The PDK used here is IHP SG13G2 with a modified .lib file: the timing, capacitance and power values were changed, while the .lef, .gds and wire RC files are unchanged. All results below are for the modified .lib, and differ from what the original PDK gives.

**src/rtl/shifter_ctrl_pkg.sv**
```systemverilog
// Shared types and default sizes for the shifter sequencing controller.
package shifter_ctrl_pkg;

    localparam int unsigned WIDTH_DEF = 8;
    localparam int unsigned AMT_W_DEF = 4;

    typedef enum logic [1:0] {
        IDLE  = 2'd0,
        LOAD  = 2'd1,
        SHIFT = 2'd2,
        DONE  = 2'd3
    } state_e;

endpackage

```
**src/rtl/shift_step_counter.sv**
```systemverilog
// Loadable down-counter; last_c flags the final shift step (count == 1).
module shift_step_counter #(
    parameter int unsigned CNT_W = 4
) (
    input  logic             clock,
    input  logic             reset,
    input  logic             load_i,
    input  logic [CNT_W-1:0] load_val_i,
    input  logic             dec_i,
    output logic [CNT_W-1:0] cnt_o,
    output logic             last_c
);

    logic [CNT_W-1:0] cnt_q;
    logic [CNT_W-1:0] cnt_d;

    always_comb begin
        cnt_d = cnt_q;
        if (load_i) begin
            cnt_d = load_val_i;
        end else if (dec_i && (cnt_q != '0)) begin
            cnt_d = cnt_q - CNT_W'(1);
        end
    end

    always_ff @(posedge clock or posedge reset) begin
        if (reset) begin
            cnt_q <= '0;
        end else begin
            cnt_q <= cnt_d;
        end
    end

    assign cnt_o  = cnt_q;
    assign last_c = (cnt_q == CNT_W'(1));

endmodule

```
**src/rtl/shifter_ctrl.sv**
```systemverilog
// Sequences one load + N shift steps on shifterMain per command and returns
// the shifter output over a valid/ready response channel.
module shifter_ctrl
    import shifter_ctrl_pkg::*;
#(
    parameter int unsigned WIDTH = WIDTH_DEF,
    parameter int unsigned AMT_W = AMT_W_DEF
) (
    input  logic             clock,
    input  logic             reset,
    input  logic             req_valid,
    output logic             req_ready,
    input  logic [WIDTH-1:0] req_data,
    input  logic [AMT_W-1:0] req_amt,
    input  logic             req_asr,
    output logic             rsp_valid,
    input  logic             rsp_ready,
    output logic [WIDTH-1:0] rsp_data,
    output logic [WIDTH-1:0] sh_load_val,
    output logic             sh_load_n,
    output logic             sh_shift,
    output logic             sh_asr,
    output logic             sh_reset_n,
    input  logic [WIDTH-1:0] sh_out
);

    localparam logic [AMT_W-1:0] AMT_MAX = AMT_W'(WIDTH);

    state_e           state_q, state_d;
    logic [WIDTH-1:0] data_q, data_d;
    logic             asr_q, asr_d;
    logic             req_ready_q, req_ready_d;
    logic             rsp_valid_q, rsp_valid_d;
    logic             load_n_q, load_n_d;
    logic             shift_q, shift_d;
    logic             sh_reset_n_q;

    logic [AMT_W-1:0] amt_eff;
    logic [AMT_W-1:0] cnt;
    logic             cnt_last;
    logic             cnt_load;
    logic             cnt_dec;

    // Amounts beyond the datapath width saturate: the result is all fill bits.
    always_comb begin
        amt_eff = (req_amt > AMT_MAX) ? AMT_MAX : req_amt;
    end

    shift_step_counter #(
        .CNT_W (AMT_W)
    ) u_step_cnt (
        .clock      (clock),
        .reset      (reset),
        .load_i     (cnt_load),
        .load_val_i (amt_eff),
        .dec_i      (cnt_dec),
        .cnt_o      (cnt),
        .last_c     (cnt_last)
    );

    always_comb begin
        state_d  = state_q;
        data_d   = data_q;
        asr_d    = asr_q;
        cnt_load = 1'b0;
        cnt_dec  = 1'b0;
        unique case (state_q)
            IDLE: begin
                if (req_valid && req_ready_q) begin
                    data_d   = req_data;
                    asr_d    = req_asr;
                    cnt_load = 1'b1;
                    state_d  = LOAD;
                end
            end
            LOAD: begin
                state_d = (cnt == '0) ? DONE : SHIFT;
            end
            SHIFT: begin
                cnt_dec = 1'b1;
                if (cnt_last) begin
                    state_d = DONE;
                end
            end
            DONE: begin
                if (rsp_ready) begin
                    state_d = IDLE;
                end
            end
            default: state_d = IDLE;
        endcase

        // Outputs are registered from the next state so they align with state_q.
        req_ready_d = (state_d == IDLE);
        rsp_valid_d = (state_d == DONE);
        load_n_d    = (state_d != LOAD);
        shift_d     = (state_d == SHIFT);
    end

    always_ff @(posedge clock or posedge reset) begin
        if (reset) begin
            state_q      <= IDLE;
            data_q       <= '0;
            asr_q        <= 1'b0;
            req_ready_q  <= 1'b1;
            rsp_valid_q  <= 1'b0;
            load_n_q     <= 1'b1;
            shift_q      <= 1'b0;
            sh_reset_n_q <= 1'b0;
        end else begin
            state_q      <= state_d;
            data_q       <= data_d;
            asr_q        <= asr_d;
            req_ready_q  <= req_ready_d;
            rsp_valid_q  <= rsp_valid_d;
            load_n_q     <= load_n_d;
            shift_q      <= shift_d;
            sh_reset_n_q <= 1'b1;
        end
    end

    assign req_ready   = req_ready_q;
    assign rsp_valid   = rsp_valid_q;
    assign rsp_data    = sh_out;
    assign sh_load_val = data_q;
    assign sh_load_n   = load_n_q;
    assign sh_shift    = shift_q;
    assign sh_asr      = asr_q;
    assign sh_reset_n  = sh_reset_n_q;

endmodule

```
**config.mk**
```make
export PLATFORM = ihp-sg13g2
export DESIGN_NAME = shifter_ctrl
export DESIGN_NICKNAME = d
export VERILOG_FILES = /design/src/rtl/shifter_ctrl_pkg.sv /design/src/rtl/shift_step_counter.sv /design/src/rtl/shifter_ctrl.sv
export SDC_FILE = /design/constraint.sdc
export NUM_CORES = 1
export LEC_CHECK = 0
export BUFFER_PORTS_ARGS = -buffer_cell sg13g2_buf_2
export CORE_AREA = 17 17 80 83
export DETAILED_ROUTE_END_ITERATION = 10
export DIE_AREA = 0 0 97 100
export GPL_ROUTABILITY_DRIVEN = 0
export LIB_FILES = /design/modified/sg13g2_stdcell_typ_1p20V_25C.lib
export PLACE_DENSITY = 0.73
export SETUP_SLACK_MARGIN = 0.05
export SYNTH_ARGS = -nofsm -noshare
export SYNTH_HDL_FRONTEND = slang
export SYNTH_SLANG_ARGS = --single-unit
export TNS_END_PERCENT = 30
```
**constraint.sdc**
```tcl
create_clock -name clock -period 0.9 [get_ports clock]
set_input_delay 0.09 -clock clock [delete_from_list [all_inputs] [get_ports clock]]
set_output_delay 0.09 -clock clock [all_outputs]
set_load 0.01 [all_outputs]
```
**ihp-sg13g2_excerpts/config.mk**
```make
# Excerpt of ihp-sg13g2/config.mk
# The design's config.mk overrides what is set with ?=.
export DONT_USE_CELLS += \
sg13g2_lgcp_1 \
sg13g2_sighold \
sg13g2_slgcp_1 \
sg13g2_dfrbp_2
export CORE_MARGIN ?= 17.5
export PLACE_DENSITY ?= 0.65
export MIN_ROUTING_LAYER    ?= Metal2
export MAX_ROUTING_LAYER    ?= Metal5
```
**ihp-sg13g2_excerpts/tech.lef**
```lef
# Excerpt of ihp-sg13g2/lef/sg13g2_tech.lef
LAYER Metal2
  TYPE ROUTING ;
  DIRECTION VERTICAL ;
  PITCH 0.48 ;
  WIDTH 0.20 ;
END Metal2
LAYER Metal3
  TYPE ROUTING ;
  DIRECTION HORIZONTAL ;
  PITCH 0.42 ;
  WIDTH 0.20 ;
END Metal3
LAYER Metal4
  TYPE ROUTING ;
  DIRECTION VERTICAL ;
  PITCH 0.48 ;
  WIDTH 0.20 ;
END Metal4
LAYER Metal5
  TYPE ROUTING ;
  DIRECTION HORIZONTAL ;
  PITCH 0.42 ;
  WIDTH 0.20 ;
END Metal5
# Excerpt of ihp-sg13g2/lef/sg13g2_stdcell.lef
SITE CoreSite
  CLASS CORE ;
  SIZE 0.48 BY 3.78 ;
END CoreSite
```
**ihp-sg13g2_excerpts/setRC.tcl**
```tcl
# Excerpt of ihp-sg13g2/setRC.tcl
# Resistance in kohm and capacitance in pF, per um of wire. Final timing uses extracted values instead.
set_layer_rc -layer Metal2 -resistance 2.53519E-03 -capacitance 1.69121E-04
set_layer_rc -layer Metal3 -resistance 1.54329E-03 -capacitance 1.82832E-04
set_layer_rc -layer Metal4 -resistance 6.31424E-04 -capacitance 1.66454E-04
set_layer_rc -layer Metal5 -resistance 6.84051E-04 -capacitance 8.57431E-05
set_wire_rc -signal -resistance 2.07259E-03 -capacitance 1.73072E-04
set_wire_rc -clock -resistance 2.48603E-03 -capacitance 1.44812E-04
```
**ihp-sg13g2_excerpts/modified/cells.lib**
```liberty
/* modified .lib (not the original values) */
/* An excerpt, not the whole library; the values are the modified ones that the flow read. It holds,
   for a selection of cell families, the type with the most instances after synthesis of the first
   run. It also covers part of the worst setup path after synthesis of the first run. Some of that
   path's arcs have their delay table, with only the index points near the path's slews and loads.
   Of an arc's conditions, only those that set its delay on the path are kept. The other tables are
   samples, cut to their first index points. Everything else is left out. */
/* /design/modified/sg13g2_stdcell_typ_1p20V_25C.lib (modified) */
library (sg13g2_stdcell_typ_1p20V_25C) {
  delay_model : table_lookup;
  capacitive_load_unit (1,pf);
  leakage_power_unit : "1pW";
  time_unit : "1ns";
  voltage_unit : "1V";
  nom_voltage : 1.2;
  power_lut_template (POWER_7x7ds1) {
    variable_1 : input_transition_time;
    variable_2 : total_output_net_capacitance;
  }
  lu_table_template (TIMING_DELAY_7x7ds1) {
    variable_1 : input_net_transition;
    variable_2 : total_output_net_capacitance;
  }
  power_lut_template (passive_POWER_7x1ds1) {
    variable_1 : input_transition_time;
  }
  cell (sg13g2_a21oi_1) {
    area : 9.072;
    cell_leakage_power : 153.399;
    pin (Y) {
      direction : "output";
      function : "!((A1*A2)+B1)";
      max_capacitance : 0.3;
      timing () {
        related_pin : "A1";
        timing_sense : negative_unate;
        timing_type : combinational;
        cell_rise (TIMING_DELAY_7x7ds1) {
          index_1 ("0.0186, 0.0966");
          index_2 ("0.001, 0.0234, 0.039");
          values ( \
            "0.0375282, 0.142962, 0.214989", \
            "0.0581182, 0.16893, 0.241295" \
          );
        }
      }
    }
    pin (A1) {
      direction : "input";
      capacitance : 0.00322489;
    }
    pin (A2) {
      direction : "input";
      capacitance : 0.00326295;
    }
    pin (B1) {
      direction : "input";
      capacitance : 0.00307977;
    }
  }
  cell (sg13g2_buf_1) {
    area : 7.2576;
    cell_leakage_power : 170.991;
    pin (X) {
      direction : "output";
      function : "A";
      max_capacitance : 0.3;
      timing () {
        related_pin : "A";
        timing_sense : positive_unate;
        timing_type : combinational;
        cell_rise (TIMING_DELAY_7x7ds1) {
          index_1 ("0.0186, 0.0966");
          index_2 ("0.001, 0.0234, 0.039");
          values ( \
            "0.0506949, 0.117621, 0.162069", \
            "0.0846338, 0.152213, 0.196733" \
          );
        }
      }
    }
    pin (A) {
      direction : "input";
      capacitance : 0.00294241;
    }
  }
  cell (sg13g2_dfrbpq_1) {
    area : 48.9888;
    cell_leakage_power : 811.72;
    pin (Q) {
      direction : "output";
      function : "IQ";
      max_capacitance : 0.3;
      timing () {
        related_pin : "CLK";
        timing_sense : non_unate;
        timing_type : rising_edge;
        cell_fall (TIMING_DELAY_7x7ds1) {
          index_1 ("0.0186, 0.0966");
          index_2 ("0.0234, 0.039");
          values ( \
            "0.146383, 0.170612", \
            "0.172797, 0.197122" \
          );
        }
      }
    }
    pin (CLK) {
      direction : "input";
      capacitance : 0.0034344;
      internal_power () {
        rise_power (passive_POWER_7x1ds1) {
          index_1 ("0.0186, 0.0966, 0.174");
          values ( \
            "0.00872697, 0.0084218, 0.00844265" \
          );
        }
      }
    }
    pin (D) {
      direction : "input";
      capacitance : 0.00176033;
    }
    pin (RESET_B) {
      direction : "input";
      capacitance : 0.00630746;
    }
    ff (IQ,IQN) {
      clear : "RESET_B'";
      clocked_on : "CLK";
      next_state : "D";
    }
  }
  cell (sg13g2_inv_1) {
    area : 5.4432;
    cell_leakage_power : 99.5451;
    pin (Y) {
      direction : "output";
      function : "!(A)";
      max_capacitance : 0.3;
      timing () {
        related_pin : "A";
        timing_sense : negative_unate;
        timing_type : combinational;
        cell_rise (TIMING_DELAY_7x7ds1) {
          index_1 ("0.0186, 0.0966, 0.174");
          index_2 ("0.001, 0.0234, 0.039");
          values ( \
            "0.0236494, 0.0976314, 0.147358", \
            "0.0458084, 0.146486, 0.198193", \
            "0.0568782, 0.185185, 0.242923" \
          );
        }
      }
    }
    pin (A) {
      direction : "input";
      capacitance : 0.00283878;
    }
  }
  cell (sg13g2_mux2_1) {
    area : 18.144;
    cell_leakage_power : 285.753;
    pin (X) {
      direction : "output";
      function : "(!S*A0)+(S*A1)";
      max_capacitance : 0.3;
      timing () {
        related_pin : "S";
        timing_sense : negative_unate;
        timing_type : combinational;
        when : "(A0 * !A1)";
        cell_fall (TIMING_DELAY_7x7ds1) {
          index_1 ("0.0186, 0.0966, 0.174");
          index_2 ("0.001, 0.0234");
          values ( \
            "0.158012, 0.23334", \
            "0.196071, 0.271317", \
            "0.220323, 0.295434" \
          );
        }
      }
      internal_power () {
        related_pin : "S";
        rise_power (POWER_7x7ds1) {
          index_1 ("0.0186, 0.0966");
          index_2 ("0.001, 0.0234, 0.039");
          values ( \
            "0.00962138, 0.0100248, 0.010054", \
            "0.00952456, 0.00990753, 0.00996944" \
          );
        }
      }
    }
    pin (A0) {
      direction : "input";
      capacitance : 0.00361472;
    }
    pin (A1) {
      direction : "input";
      capacitance : 0.00374999;
    }
    pin (S) {
      direction : "input";
      capacitance : 0.0065654;
    }
  }
  cell (sg13g2_nand2_1) {
    area : 7.2576;
    cell_leakage_power : 65.8089;
    pin (Y) {
      direction : "output";
      function : "!(A*B)";
      max_capacitance : 0.3;
    }
    pin (A) {
      direction : "input";
      capacitance : 0.00386715;
    }
    pin (B) {
      direction : "input";
      capacitance : 0.00399068;
    }
  }
  cell (sg13g2_nand2b_2) {
    area : 14.5152;
    pin (Y) {
      direction : "output";
      function : "!(!A_N*B)";
      max_capacitance : 0.6;
      timing () {
        related_pin : "A_N";
        timing_sense : positive_unate;
        timing_type : combinational;
        cell_fall (TIMING_DELAY_7x7ds1) {
          index_1 ("0.0186, 0.0966");
          index_2 ("0.001, 0.0468");
          values ( \
            "0.0917928, 0.205174", \
            "0.133402, 0.247028" \
          );
        }
      }
    }
    pin (A_N) {
      direction : "input";
      capacitance : 0.00294757;
    }
    pin (B) {
      direction : "input";
      capacitance : 0.00752498;
    }
  }
  cell (sg13g2_nor2b_1) {
    area : 9.072;
    cell_leakage_power : 104.206;
    pin (Y) {
      direction : "output";
      function : "!(A+!B_N)";
      max_capacitance : 0.3;
    }
    pin (A) {
      direction : "input";
      capacitance : 0.00295271;
    }
    pin (B_N) {
      direction : "input";
      capacitance : 0.00228859;
    }
  }
  cell (sg13g2_nor3_2) {
    area : 16.3296;
    pin (Y) {
      direction : "output";
      function : "!(A+B+C)";
      max_capacitance : 0.6;
      timing () {
        related_pin : "C";
        timing_sense : negative_unate;
        timing_type : combinational;
        cell_rise (TIMING_DELAY_7x7ds1) {
          index_1 ("0.0186, 0.0966");
          index_2 ("0.001, 0.0468, 0.078");
          values ( \
            "0.0333345, 0.182539, 0.281346", \
            "0.0500597, 0.203644, 0.302968" \
          );
        }
      }
    }
    pin (A) {
      direction : "input";
      capacitance : 0.00581729;
    }
    pin (B) {
      direction : "input";
      capacitance : 0.00580932;
    }
    pin (C) {
      direction : "input";
      capacitance : 0.00562757;
    }
  }
  cell (sg13g2_o21ai_1) {
    area : 9.072;
    cell_leakage_power : 155.767;
    pin (Y) {
      direction : "output";
      function : "!((A1+A2)*B1)";
      max_capacitance : 0.3;
      timing () {
        related_pin : "A1";
        timing_sense : negative_unate;
        timing_type : combinational;
        cell_rise (TIMING_DELAY_7x7ds1) {
          index_1 ("0.0186, 0.0966, 0.174");
          index_2 ("0.001, 0.0234");
          values ( \
            "0.0407733, 0.136412", \
            "0.0581625, 0.15618", \
            "0.0694692, 0.173097" \
          );
        }
      }
      internal_power () {
        related_pin : "B1";
        rise_power (POWER_7x7ds1) {
          index_1 ("0.0186, 0.0966, 0.174");
          index_2 ("0.001, 0.0234");
          values ( \
            "0.0012083, 0.00157471", \
            "0.00109887, 0.00140631", \
            "0.00120466, 0.00130311" \
          );
        }
      }
    }
    pin (A1) {
      direction : "input";
      capacitance : 0.00407958;
    }
    pin (A2) {
      direction : "input";
      capacitance : 0.00404213;
    }
    pin (B1) {
      direction : "input";
      capacitance : 0.00388365;
    }
  }
  cell (sg13g2_or2_1) {
    area : 9.072;
    cell_leakage_power : 153.959;
    pin (X) {
      direction : "output";
      function : "(A+B)";
      max_capacitance : 0.3;
      timing () {
        related_pin : "A";
        timing_sense : positive_unate;
        timing_type : combinational;
        cell_rise (TIMING_DELAY_7x7ds1) {
          index_1 ("0.0186, 0.0966");
          index_2 ("0.001, 0.0234, 0.039");
          values ( \
            "0.0383294, 0.0831919, 0.112726", \
            "0.0636007, 0.108819, 0.13839" \
          );
        }
      }
    }
    pin (A) {
      direction : "input";
      capacitance : 0.00328344;
    }
    pin (B) {
      direction : "input";
      capacitance : 0.00305517;
    }
  }
  cell (sg13g2_tiehi) {
    area : 7.2576;
    cell_leakage_power : 77.8086;
    pin (L_HI) {
      direction : "output";
      function : "1";
    }
  }
}
```
The following results are with the modified .lib, not the original.
* Word-level counts from Yosys, hierarchy flattened *
Index checks and enable logic that the tools add are counted.

word-level totals
  register bits after elaboration = 20
  input bits = 25
  output and inout bits = 22

cells by class
  add/subtract/negate cells = 1
  $lt $le $gt $ge = 1
  equal/unequal tests = 7
  mux-type cells = 11
  reductions and logical operators = 8

operators by type and width
  cell                                                  number
  2-to-1 mux 4 bit                                      3
  equality test 2 bit, second input constant            4
  one-hot mux 2 bit (4 select lines)                    1
  2-to-1 mux 2 bit                                      3
  equality test 4 x 1 -> 1 bit, second input constant   1
  greater-than comparator 4 bit, second input constant  1
  zero test 2 bit                                       2
  zero test 4 bit                                       1
  2-to-1 mux 1 bit                                      4
  nonzero test 4 bit                                    1
  subtractor 4 x 1 -> 4 bit, second input constant      1
  equality test 2 x 1 -> 1 bit, second input constant   1
  logical AND 1 bit                                     2
  != test 2 x 1 -> 1 bit, second input constant         1
  AND reduction 2 bit                                   1
  nonzero test 2 bit                                    1

* Logic depth before layout (Yosys ltp) *
Gate-level depths: netlist of the first run.

  depth in word-level cells = 5
  depth in mapped cells = 6
  gate-level depth less buffers = 4

* By module *
A second synthesis of the first run with hierarchy kept.

unflattened totals
  cell total of the unflattened synthesis = 85
  area total of the unflattened synthesis = 1658.3 um^2

by module, submodules not included
  module              times used  cells an instance  area an instance (um^2)  sequential area each (um^2)
  shifter_ctrl        1           57                 1242.8                   783.8
  shift_step_counter  1           28                 415.5                    196.0

* Worst setup path before layout of the first run *
OpenSTA, ideal clock, no wires.

  path type = reg-to-reg
  start point = register state_q[0]
  end point = register u_step_cnt.cnt_q[2] (netlist: u_step_cnt.cnt_o[2])
  arrival = 0.687 ns
  required time = 0.813 ns
  setup slack = 0.126 ns
  cell stages (with the launch flop) = 5
  buffers on the path = 0
  period minus slack after synthesis = 0.774 ns
  path through = dfrbpq_1 > nand2b_2 > nor3_2 > mux2_1 > mux2_1

on the way
  word-level cells in the longest chain between the ends = 4
  elaborated cells on any way between the ends = 7
  classes of those cells = eq/ne: 1; mux: 3; reduce/logical: 3

ends and longest elaborated chain
  what                          RTL line                  source
  start, declared               shifter_ctrl.sv:29        state_e state_q, state_d;
  start signal, assigned        shifter_ctrl.sv:111       state_q <= state_d;
  equality test 2 bit           shifter_ctrl.sv:67        unique case (state_q)
  2-to-1 mux 1 bit              shifter_ctrl.sv:67
  logical AND 1 bit             shift_step_counter.sv:21  end else if (dec_i && (cnt_q != '0)) begin
  nonzero test 2 bit (no line)  n/a
  end signal, assigned          shift_step_counter.sv:30  cnt_q <= cnt_d;
  end, declared                 shift_step_counter.sv:14  logic [CNT_W-1:0] cnt_q;

Parallel ways exist; a longest one is shown, timed or not.
A chain may end at the register's enable or synchronous reset.

* Worst setup path after layout of the first run *
Ends and elaborated chain as after synthesis.

* Use of the excerpt's cells after synthesis of the first run *
instances and area
  cell              number  area (um^2)
  dfrbpq_1          20      979.8
  mux2_1            11      199.6
  buf_1             8       58.1
  o21ai_1           7       63.5
  inv_1             5       27.2
  nor2b_1           4       36.3
  nand2_1           3       21.8
  a21oi_1           2       18.1
  or2_1             2       18.1
  nor3_2            1       16.3
  nand2b_2          1       14.5
  tiehi             1       7.3
  other types (10)  15      190.5
  all cells         80      1651.1

* Slew, load and delay along the worst setup path after synthesis of the first run *
OpenSTA, ideal clock, no wires.

launch
  path type = reg-to-reg
  clock arrival at the launching flip-flop = 0.0000 ns

arcs
  cell      pins      edge in and out  input slew (ns)  fanout  output load (pF)  cell delay (ns)  arrival at the output (ns)
  dfrbpq_1  CLK -> Q  rise -> fall     0.0000           7       0.0250            0.1425           0.1425
  nand2b_2  A_N -> Y  fall -> fall     0.0583           6       0.0212            0.1631           0.3056
  nor3_2    C -> Y    fall -> rise     0.0928           1       0.0066            0.0681           0.3737
  mux2_1    S -> X    rise -> fall     0.0638           1       0.0036            0.1887           0.5624
  mux2_1    A0 -> X   fall -> fall     0.0424           1       0.0018            0.1247           0.6871

end of the path
  arrival = 0.6871 ns
  required time = 0.8134 ns
  setup slack = 0.1263 ns

The following results are with the modified .lib, not the original.
==> results of run 1 <==
## critical path, stage by stage (launching register included)
cell      delay, ps
dfrbpq_1        170
nand2b_2        140
nor3_2           60
mux2_1          190
mux2_1          140
## sequential cells by signal (all words and copies together) (netlist names)
register	cells
req_ready	1
rsp_valid	1
sh_asr	1
sh_load_n	1
sh_load_val	8
sh_reset_n	1
sh_shift	1
state_q	2
u_step_cnt.cnt_o	4
## layout make-up
cell class              instances  area (um2)  share of cell area
flip-flops and latches         20         980               0.508
multi-input cells              44         532               0.276
clock buffers                   5        45.4              0.0235
inverters                       5        27.2              0.0141
repair buffers                 38         337               0.175
tie cells                       1        7.26             0.00376
## metrics by stage
step           hold slack, ps   util  worst slack, ps
3_5_place_dp              180  0.499             95.7
3_3_place_gp              180  0.499              106
5_1_grt                  18.2  0.511             51.8
2_1_floorplan             165      -              126
4_1_cts                  23.6  0.511             87.0
6_report                 32.2  0.511              113
## power by group through the flow
stage                     Combinational [uW]  Sequential (uW)  Clock (uW)
after CTS                                733             1480         298
after floorplan                          441             1510           0
after global placement                   720             1490           0
after detailed placement                 730             1500           0
after global routing                     808             1520         332
final                                    721             1480         290
## layout by cell type, fill, tap and decap left out, types with 2 or more instances in the layout
master and n:
a21oi_1 2, buf_1 4, buf_2 39, dfrbpq_1 20
inv_1 5, mux2_1 11, nand2_1 3, nand2b_1 2
nand3b_1 2, nor2b_1 4, nor3_1 2, nor4_1 2
o21ai_1 7, or2_1 2
## what timing repair did
action	CTS	global route
resized for setup	0	1
setup endpoints to repair	0	1
setup buffers	0	0
hold buffers	0	0
## worst paths after layout
path / startpoint / end / slack [ps] / depth (start not counted)
max reg2reg: state_q[0] / u_step_cnt.cnt_o[2] / 110 / 4
min: req_amt[1] / u_step_cnt.cnt_o[1] / 30 / 3
max in group asynchronous: reset / sh_load_val[3] / 500 / 3
max: state_q[0] / u_step_cnt.cnt_o[2] / 110 / 4
min reg2reg: u_step_cnt.cnt_o[3] / u_step_cnt.cnt_o[3] / 250 / 2
min in group asynchronous: reset / u_step_cnt.cnt_o[3] / 120 / 2
## layer usage
layer,vias up,track usage
Metal1,347,-
Metal2,287,0.107
Metal3,4,0.0714
Metal4,0,0.000533
Metal5,-,0
## cells by family after synthesis
| family | count (synthesis) | share of synthesized area |
|---|---|---|
| flops | 20 | 0.593 |
| compound gates | 10 | 0.0560 |
| mux | 11 | 0.121 |
| simple gates | 23 | 0.145 |
| buf+inv | 15 | 0.0802 |
| other cells | 1 | 0.00440 |
==> summary.md, run 1 <==
| Metric | Value |
|---|---|
| Cell Int Power | about 1800 uW |
| Switching share of power | 0.289 |
| Clock tree buffer depth | 2 |
| Sequential Power Share | 0.595 |
| Htree depth | 2 |
| Setup TNS | 0 ps |
| CTS Sinks | 20 |
| Worst min path class | in2reg |
| Tot Pwr | ~2500 uW |
| Post-DRT Antenna Nets | 0 |
| Dpl cells | about 110 |
| Worst Path Arrival | roughly 900 ps |
| CP Max Fanout | 7 |
| Largest net degree at the start of global routing | 9 |
| Main flop type after synthesis | dfrbpq_1 |
| Top cell type's share of synthesized area | 0.593 |
| Synth unique cells | 22 |
| Maximum clock frequency | roughly 1300 MHz |
| Number of global-route vias before repair | just over 700 |
| Yosys reg bits | 20 |
| Wl on Metal2 | 1490 um |
| DIE AREA | roughly 9700 um2 |
| NetSw | about 720 uW |
| Initial core utilization | 0.438 |
| Total wire length | about 2800 um |
| Most common cell in the netlist | dfrbpq_1 |
| Syn Inst Count | 80 |
| Comb power frac | 0.289 |
| Period utilization | 0.874 |
| Worst-Margin Slew | approximately 230 ps |
| CTS tree | built |
| Clk_skew | 5.80 ps |
| Peak VDD IR | 0.0156 V |
| Non-filler cells in the finished layout | between 100 and 150 |
| Drt wl/cell | 24.4 um |
| Final setup viols | 0 |
| Critical Path RT | 1030 ps |
| Reg clk slew, reported paths | 70 ps |
| Clk pwr share | 0.116 |
| Global-route wire length before repair | around 4500 um |
| Fillers | 219 |
| Num rows | 16 |
| DIE WIDTH | 97 um |
| Critical path class | reg2reg |
| Syn Nets | 105 |
| Vias | ~640 |
| Diodes inserted | 0 |
| Max-fanout violation count | 0 |
| P_leak | roughly 0.17 uW |
| Status | finished clean |
| Area Growth Syn to Fin | 16.8% |
| Port buffer count | 30 |
| Placed Area | ~1900 um2 |
| Drc violations | 0 |
| Synth top cells by count | 20 x dfrbpq_1, 11 x mux2_1, 8 x buf_1 |
| Post-DP HPWL | between 2000 and 2500 um |
| Design Area, Final | 1930 um2 |
| Crit path time final | slightly below 800 ps |
| Final #Nets | 140 |
| Grt ovf | 0 |
| Metal4 wire len | about 7 um |
| Pins over their slew limit | 0 |
| GRT Util Overall | 0.0433 |
| Sequential element share of the synthesized area | 0.593 |
| Post-Syn Area | ~1700 um2 |
| PwrDens | approximately 1300 nW/um2 |
| DRT Pass-1 Iters | 4 |
| Crit end category | flip-flop |
| I/O pin count | between 40 and 50 |
| Top area cells in the synthesized netlist | dfrbpq_1 59%, mux2_1 12%, o21ai_1 3.8% |
| Starting DRC count in detailed routing | 27 |
| Post-synth top area cell | dfrbpq_1 |
| Die Span Y | approximately 100 um |
| Max-capacitance violation count | 0 |
| Metal3 wire len | around 1300 um |
| Rel. slew slack | 0.909 |
| RSZ-0062 raised after global routing | false |
| Avg Inst Size Synth | between 20 and 25 um2 |
| Setup crit start kind | flip-flop |
| Yosys warnings | 1 |
| Share of layout cells above drive strength 1 | 0.381 |
| Worst skew pair latency | approximately 200 ps |
| Final-report hold violation count | 0 |
| Root Driver | buf_2 |
| Initial antenna violation count | 0 |
| Core box area | 3770 um2 |
| Inserted Clock Buffers | 5 |
| Tap cell count | 0 |
| DR top layer | Metal4 |
| Vias per inst | 5.65 |
(Power assumes the default switching activity.)
==> inputs of run 2 (changes only) <==
- clock period: 0.9 -> 0.8 ns (I/O delays scaled with it)
The following results are with the modified .lib, not the original.
==> run 2 against run 1 <==
Compared with the run above: total power rose by 14%; non-clock buffer count is 1 higher; die area unchanged; combinational power rose by 17%; count of clock-buffer cells in the layout unchanged; sequential power rose by 11%; via count decreased by 0.31%; routed wire length is 1.4% lower; flip-flop and latch count did not move; clock skew shrank 3.0 ps; first-iteration DRC count fell by 7.4%.
==> summary.md, run 2 (synthesized netlist as in run 1, its figures left out) <==
| Metric | Value |
|---|---|
| Grt ovf | 0 |
| CP peak stage delay | 200 ps |
| Post-DP HPWL | 2230 um |
| Buf/Inv on CP | 1 |
| Tot Pwr | approximately 2800 uW |
| Max-capacitance violation count | 0 |
| Clock tree buffer depth | 2 |
| Area Growth Syn to Fin | 18.9% |
| Vias | 636 |
| Reg clk slew, reported paths | approximately 70 ps |
| Number of global-route vias before repair | ~690 |
| Worst Path Arrival | between 800 and 900 ps |
| CP Max Fanout | 8 |
| Max reg flops | 8 |
| Global-route wire length before repair | 4260 um |
| Clk_skew | 2.78 ps |
| Diodes inserted | 0 |
| Final #Nets | 141 |
| CTS Hold Bufs | 0 |
| Pins over their slew limit | 0 |
| P_leak | 0.169 uW |
| Critical Path RT | 930 ps |
| I/O pin count | 47 |
| DIE WIDTH | 97 um |
| CTS Sinks | 20 |
| Most frequent cells in the layout | 36 x buf_2, 19 x dfrbpq_1, 11 x mux2_1 |
| Fin Hold WS | about 22 ps |
| Initial core utilization | 0.438 |
| Total wire length | around 2700 um |
| CTS tree | built |
| Htree depth | 2 |
| Largest net degree at the start of global routing | 9 |
| Most common cell after layout, fill and taps aside | buf_2 |
| Reg2Reg Depth | 3 |
| Root Driver | buf_2 |
| Worst skew pair latency | around 210 ps |
| Critical path class | reg2reg |
| Slowest CP cell | mux2_1 |
| Peak VDD IR | between 0.01 and 0.015 V |
| Post-DRT Antenna Nets | 0 |
| PwrDens | around 1400 nW/um2 |
| DRT Pass-1 Iters | 4 |
| R2R Path End | sh_load_val[0] |
| Worst-Margin Slew | between 200 and 250 ps |
| Die Span Y | approximately 100 um |
| DIE AREA | 9700 um2 |
| Status | finished clean |
| Worst min path class | in2reg |
| Worst R2R Start | state_q[1] |
| Critical hold path startpoint | req_amt[1] |
| WHS Endpoint | u_step_cnt.cnt_o[1] |
| Drt wl/cell | around 23 um |
| Setup crit start kind | flip-flop |
| Final setup viols | 0 |
| Core box area | 3770 um2 |
| Share of layout cells above drive strength 1 | 0.368 |
| Crit end category | flip-flop |
| Max-fanout violation count | 0 |
| Tap cell count | 0 |
| Num rows | 16 |
| Maximum clock frequency | 1340 MHz |
| Port buffer count | 30 |
| Starting DRC count in detailed routing | 25 |
| Drc violations | 0 |
| Inserted Clock Buffers | 5 |
| Period utilization | 0.930 |
| Final-report hold violation count | 0 |
| RSZ-0062 raised after global routing | true |
| Crit path time final | 744 ps |
| Initial antenna violation count | 0 |
| Rel. slew slack | 0.908 |
| Vias per inst | 5.44 |
| GRT Util Overall | 0.0429 |
| Cell Chain, Critical Path | nor4_2 > buf_4 > mux2_1 |
| Hold Path Stages | 3 |
| Setup TNS | 0 ps |
| CP delay by family, top | multiplexers |
| Worst R2R Setup Slack | 60 ps |
## run 2: changes by cell type in the layout (fill, tap and decap cells not counted), sizes merged
cell,delta
inv,+3
buf,+1
## run 2: worst max path at each step
| stage | startpoint | to | slack, ps | cells after the start |
|---|---|---|---|---|
| 2_1_floorplan | state_q[0] | u_step_cnt.cnt_o[2] | 50 | 4 |
| 3_3_place_gp | req_valid | sh_load_val[6] | 60 | 5 |
| 3_5_place_dp | req_valid | sh_load_val[3] | 30 | 5 |
| 4_1_cts | state_q[0] | u_step_cnt.cnt_o[2] | 50 | 4 |
| 5_1_grt | state_q[1] | sh_load_val[0] | 3 | 3 |
| 6_report | state_q[1] | sh_load_val[0] | 60 | 3 |
## run 2: repair_timing
action | 4_1_cts | 5_1_grt
setup buffers | 0 | 0
setup endpoints to repair | 9 | 14
gates resized for setup | 1 | 1
gates cloned | 0 | 0
## run 2: layout make-up
cell class,instances,area [um2]
fill,213,1810
sequential,20,982
multi-input combinational,44,532
timing repair buffer,39,354
clock buffer,5,45.4
inverter,5,27.2
clock inverter,3,16.3
tie,1,7.26
## run 2: per-layer routing
| metal | wire [um] | vias to the layer above | GRT usage | share of wire |
|---|---|---|---|---|
| Metal1 | - | 349 | - | - |
| Metal2 | 1490 | 279 | 0.111 | 0.55 |
| Metal3 | 1220 | 8 | 0.0661 | 0.45 |
| Metal4 | 11 | 0 | 0.00160 | 0.0040 |
| Metal5 | 0 | - | 0 | 0 |
## run 2: power breakdown
| group | internal [uW] | switching, uW | total (uW) |
|---|---|---|---|
| logic | 434 | 410 | 843 |
| clock network | 104 | 242 | 346 |
| registers | 1480 | 167 | 1640 |
## run 2: metrics by stage
stage | setup WS [ps] | instances | cell area (um2) | util
after floorplan | 47.5 | 80 | 1650 | -
after global placement | 63.5 | 109 | 1890 | 0.501
after detailed placement | 31.5 | 109 | 1890 | 0.501
after CTS | 45.8 | 117 | 1960 | 0.519
after global routing | 3.25 | 117 | 1960 | 0.520
final | 56.0 | 117 | 1960 | 0.520
## run 2: worst register-to-register path, stage by stage, from the launching register on
cell and delay [ps]:
dfrbpq_1 160, nor4_2 130, buf_4 180, mux2_1 200
==> inputs of run 3 (changes only) <==
- CELL_PAD_IN_SITES_DETAIL_PLACEMENT: unset -> 0
- CELL_PAD_IN_SITES_GLOBAL_PLACEMENT: unset -> 1
- CORE_AREA: 17 17 80 83 -> unset
- CORE_MARGIN: unset -> 17
- CORE_UTILIZATION: unset -> 36
- DIE_AREA: 0 0 97 100 -> unset
- PLACE_DENSITY: 0.73 -> unset
- PLACE_DENSITY_LB_ADDON: unset -> 0.1
The following results are with the modified .lib, not the original.
==> run 3 against run 2 <==
Compared with the run above: global-route usage increased by 0.13 points; register-to-register slack about the same; die area increased by 6.7%; worst setup slack got worse by 13 ps; critical path depth unchanged; total power increased by 2.8%; first-iteration DRC count decreased by 20%; flip-flop and latch count unchanged; worst hold slack improved by 2.5 ps; sequential power about the same; routed wire length increased by 7.6%; critical endpoint is now sh_load_val[4].
==> summary.md, run 3 (synthesized netlist as in run 1, its figures left out) <==
| Metric | Value |
|---|---|
| Placed Area | roughly 1900 um2 |
| Critical hold path startpoint | req_amt[3] |
| Metal3 wire len | around 1300 um |
| Max reg flops | 8 |
| Reg clk slew, reported paths | around 70 ps |
| Fillers | about 260 |
| Post-DRT Antenna Nets | 0 |
| Hold Path Stages | 3 |
| Initial antenna violation count | 0 |
| Core box area | approximately 4300 um2 |
| RSZ-0062 raised after global routing | true |
| Maximum clock frequency | 1320 MHz |
| Tap cell count | 0 |
| Max-fanout violation count | 0 |
| DIE AREA | about 10000 um2 |
| Design Area, Final | 2060 um2 |
| Initial core utilization | 0.382 |
| Pins over their slew limit | 0 |
| Starting DRC count in detailed routing | 20 |
| Final-report hold violation count | 0 |
| Number of global-route vias before repair | about 710 |
| Area occupied by multi-input gates | around 530 um2 |
| Clk_skew | 8.07 ps |
| CP Max Fanout | 7 |
| Grt ovf | 0 |
| Peak VDD IR | between 0.006 and 0.007 V |
| Diodes inserted | 0 |
| Wl on Metal2 | ~1600 um |
| I/O pin count | 47 |
| Worst-Margin Slew | 215 ps |
| Num rows | 17 |
| Max-capacitance violation count | 0 |
| Die Span Y | 102 um |
| Final setup viols | 0 |
| DIE WIDTH | approximately 100 um |
| Post-DP HPWL | around 2200 um |
| Worst Path Arrival | approximately 900 ps |
| Period utilization | 0.946 |
| Htree depth | 2 |
| Worst R2R Start | req_ready |
| Largest net degree at the start of global routing | 9 |
| WHS Endpoint | u_step_cnt.cnt_o[3] |
| Total wire length | 2930 um |
| Port buffer count | 30 |
| Critical Path RT | 940 ps |
| Metal4 wire len | 9 um |
| Root Driver | buf_2 |
| CTS Sinks | 20 |
| Inserted Clock Buffers | 5 |
| GRT Util Overall | 0.0442 |
| P_leak | between 0.2 and 0.25 uW |
| Clock tree buffer depth | 2 |
| PwrDens | between 1000 and 1500 nW/um2 |
| Worst R2R Setup Slack | 40 ps |
| Most frequent cells in the layout | 36 x buf_2, 17 x dfrbpq_1, 11 x mux2_1 |
| CTS tree | built |
| Share of layout cells above drive strength 1 | 0.393 |
| Reg2Reg Depth | 3 |
| Crit path time final | around 760 ps |
| Vias per inst | around 5.2 |
| Final #Nets | between 100 and 150 |
| Worst skew pair latency | approximately 220 ps |
| Worst min path class | in2reg |
| Setup crit start kind | flip-flop |
| R2R Path End | sh_load_val[4] |
| Drt wl/cell | 24.0 um |
| Flip-flop and latch area | just under 1000 um2 |
| Rel. slew slack | 0.914 |
| Global-route wire length before repair | 4740 um |
| Tot Pwr | approximately 2900 uW |
| Status | finished clean |
| Most common cell after layout, fill and taps aside | buf_2 |
| DRT Pass-1 Iters | 4 |
| Vias | 639 |
| Critical path class | reg2reg |
| Crit end category | flip-flop |
| Area Growth Syn to Fin | 24.8% |
| Drc violations | 0 |
[run 3: cell types whose count changed in the layout (fill, tap and decap cells not counted), sizes merged]
cell         delta
dlygate4sd3     +2
buf             +3
[run 3: through the flow]
stage	instances	hold WS (ps)	TNS (ps)	setup slack, ps	util
finish	122	24.2	0	43.1	0.477
global route	122	0.396	-1.88	-1.88	0.477
floorplan	80	155	0	47.5	-
detailed placement	109	160	0	13.2	0.442
CTS	122	15.0	0	29.1	0.477
global placement	109	160	0	27.4	0.442
[run 3: routing by layer]
layer,track usage,up-vias,share of wire
Metal1,-,359,-
Metal2,0.113,274,0.55
Metal3,0.0692,6,0.45
Metal4,0.000943,0,0.0031
Metal5,0,-,0
[run 3: area by class of cell]
type | instances | area share
clock inverter | 3 | 0.00792
tie | 1 | 0.00352
sequential | 20 | 0.478
inverter | 5 | 0.0132
timing repair buffer | 44 | 0.217
multi-input combinational | 44 | 0.258
clock buffer | 5 | 0.0220
[run 3: worst max path at each step]
stage	from	end	slack (ps)
finish	req_ready	sh_load_val[4]	40
floorplan	state_q[0]	u_step_cnt.cnt_o[2]	50
global route	req_ready	sh_load_val[4]	-2
global placement	req_valid	sh_load_val[5]	30
detailed placement	state_q[0]	sh_load_val[2]	10
CTS	req_ready	sh_load_val[4]	30
[run 3: worst max-delay path, stage by stage (launching register included)]
cell and delay (ps):
dfrbpq_2 140, nor4_2 180, buf_4 180, mux2_1 190
[run 3: power by group]
group	switching [uW]	internal, uW
combinational	415	471
clock	258	104
sequential	180	1480
[run 3: repair_timing]
action / CTS / global route
hold buffers: 2 / 0
pin swaps: 1 / 0
resized for setup: 4 / 1
setup buffers: 3 / 0
endpoints found under the hold margin: 2 / 0
endpoints found under the setup margin: 11 / 12
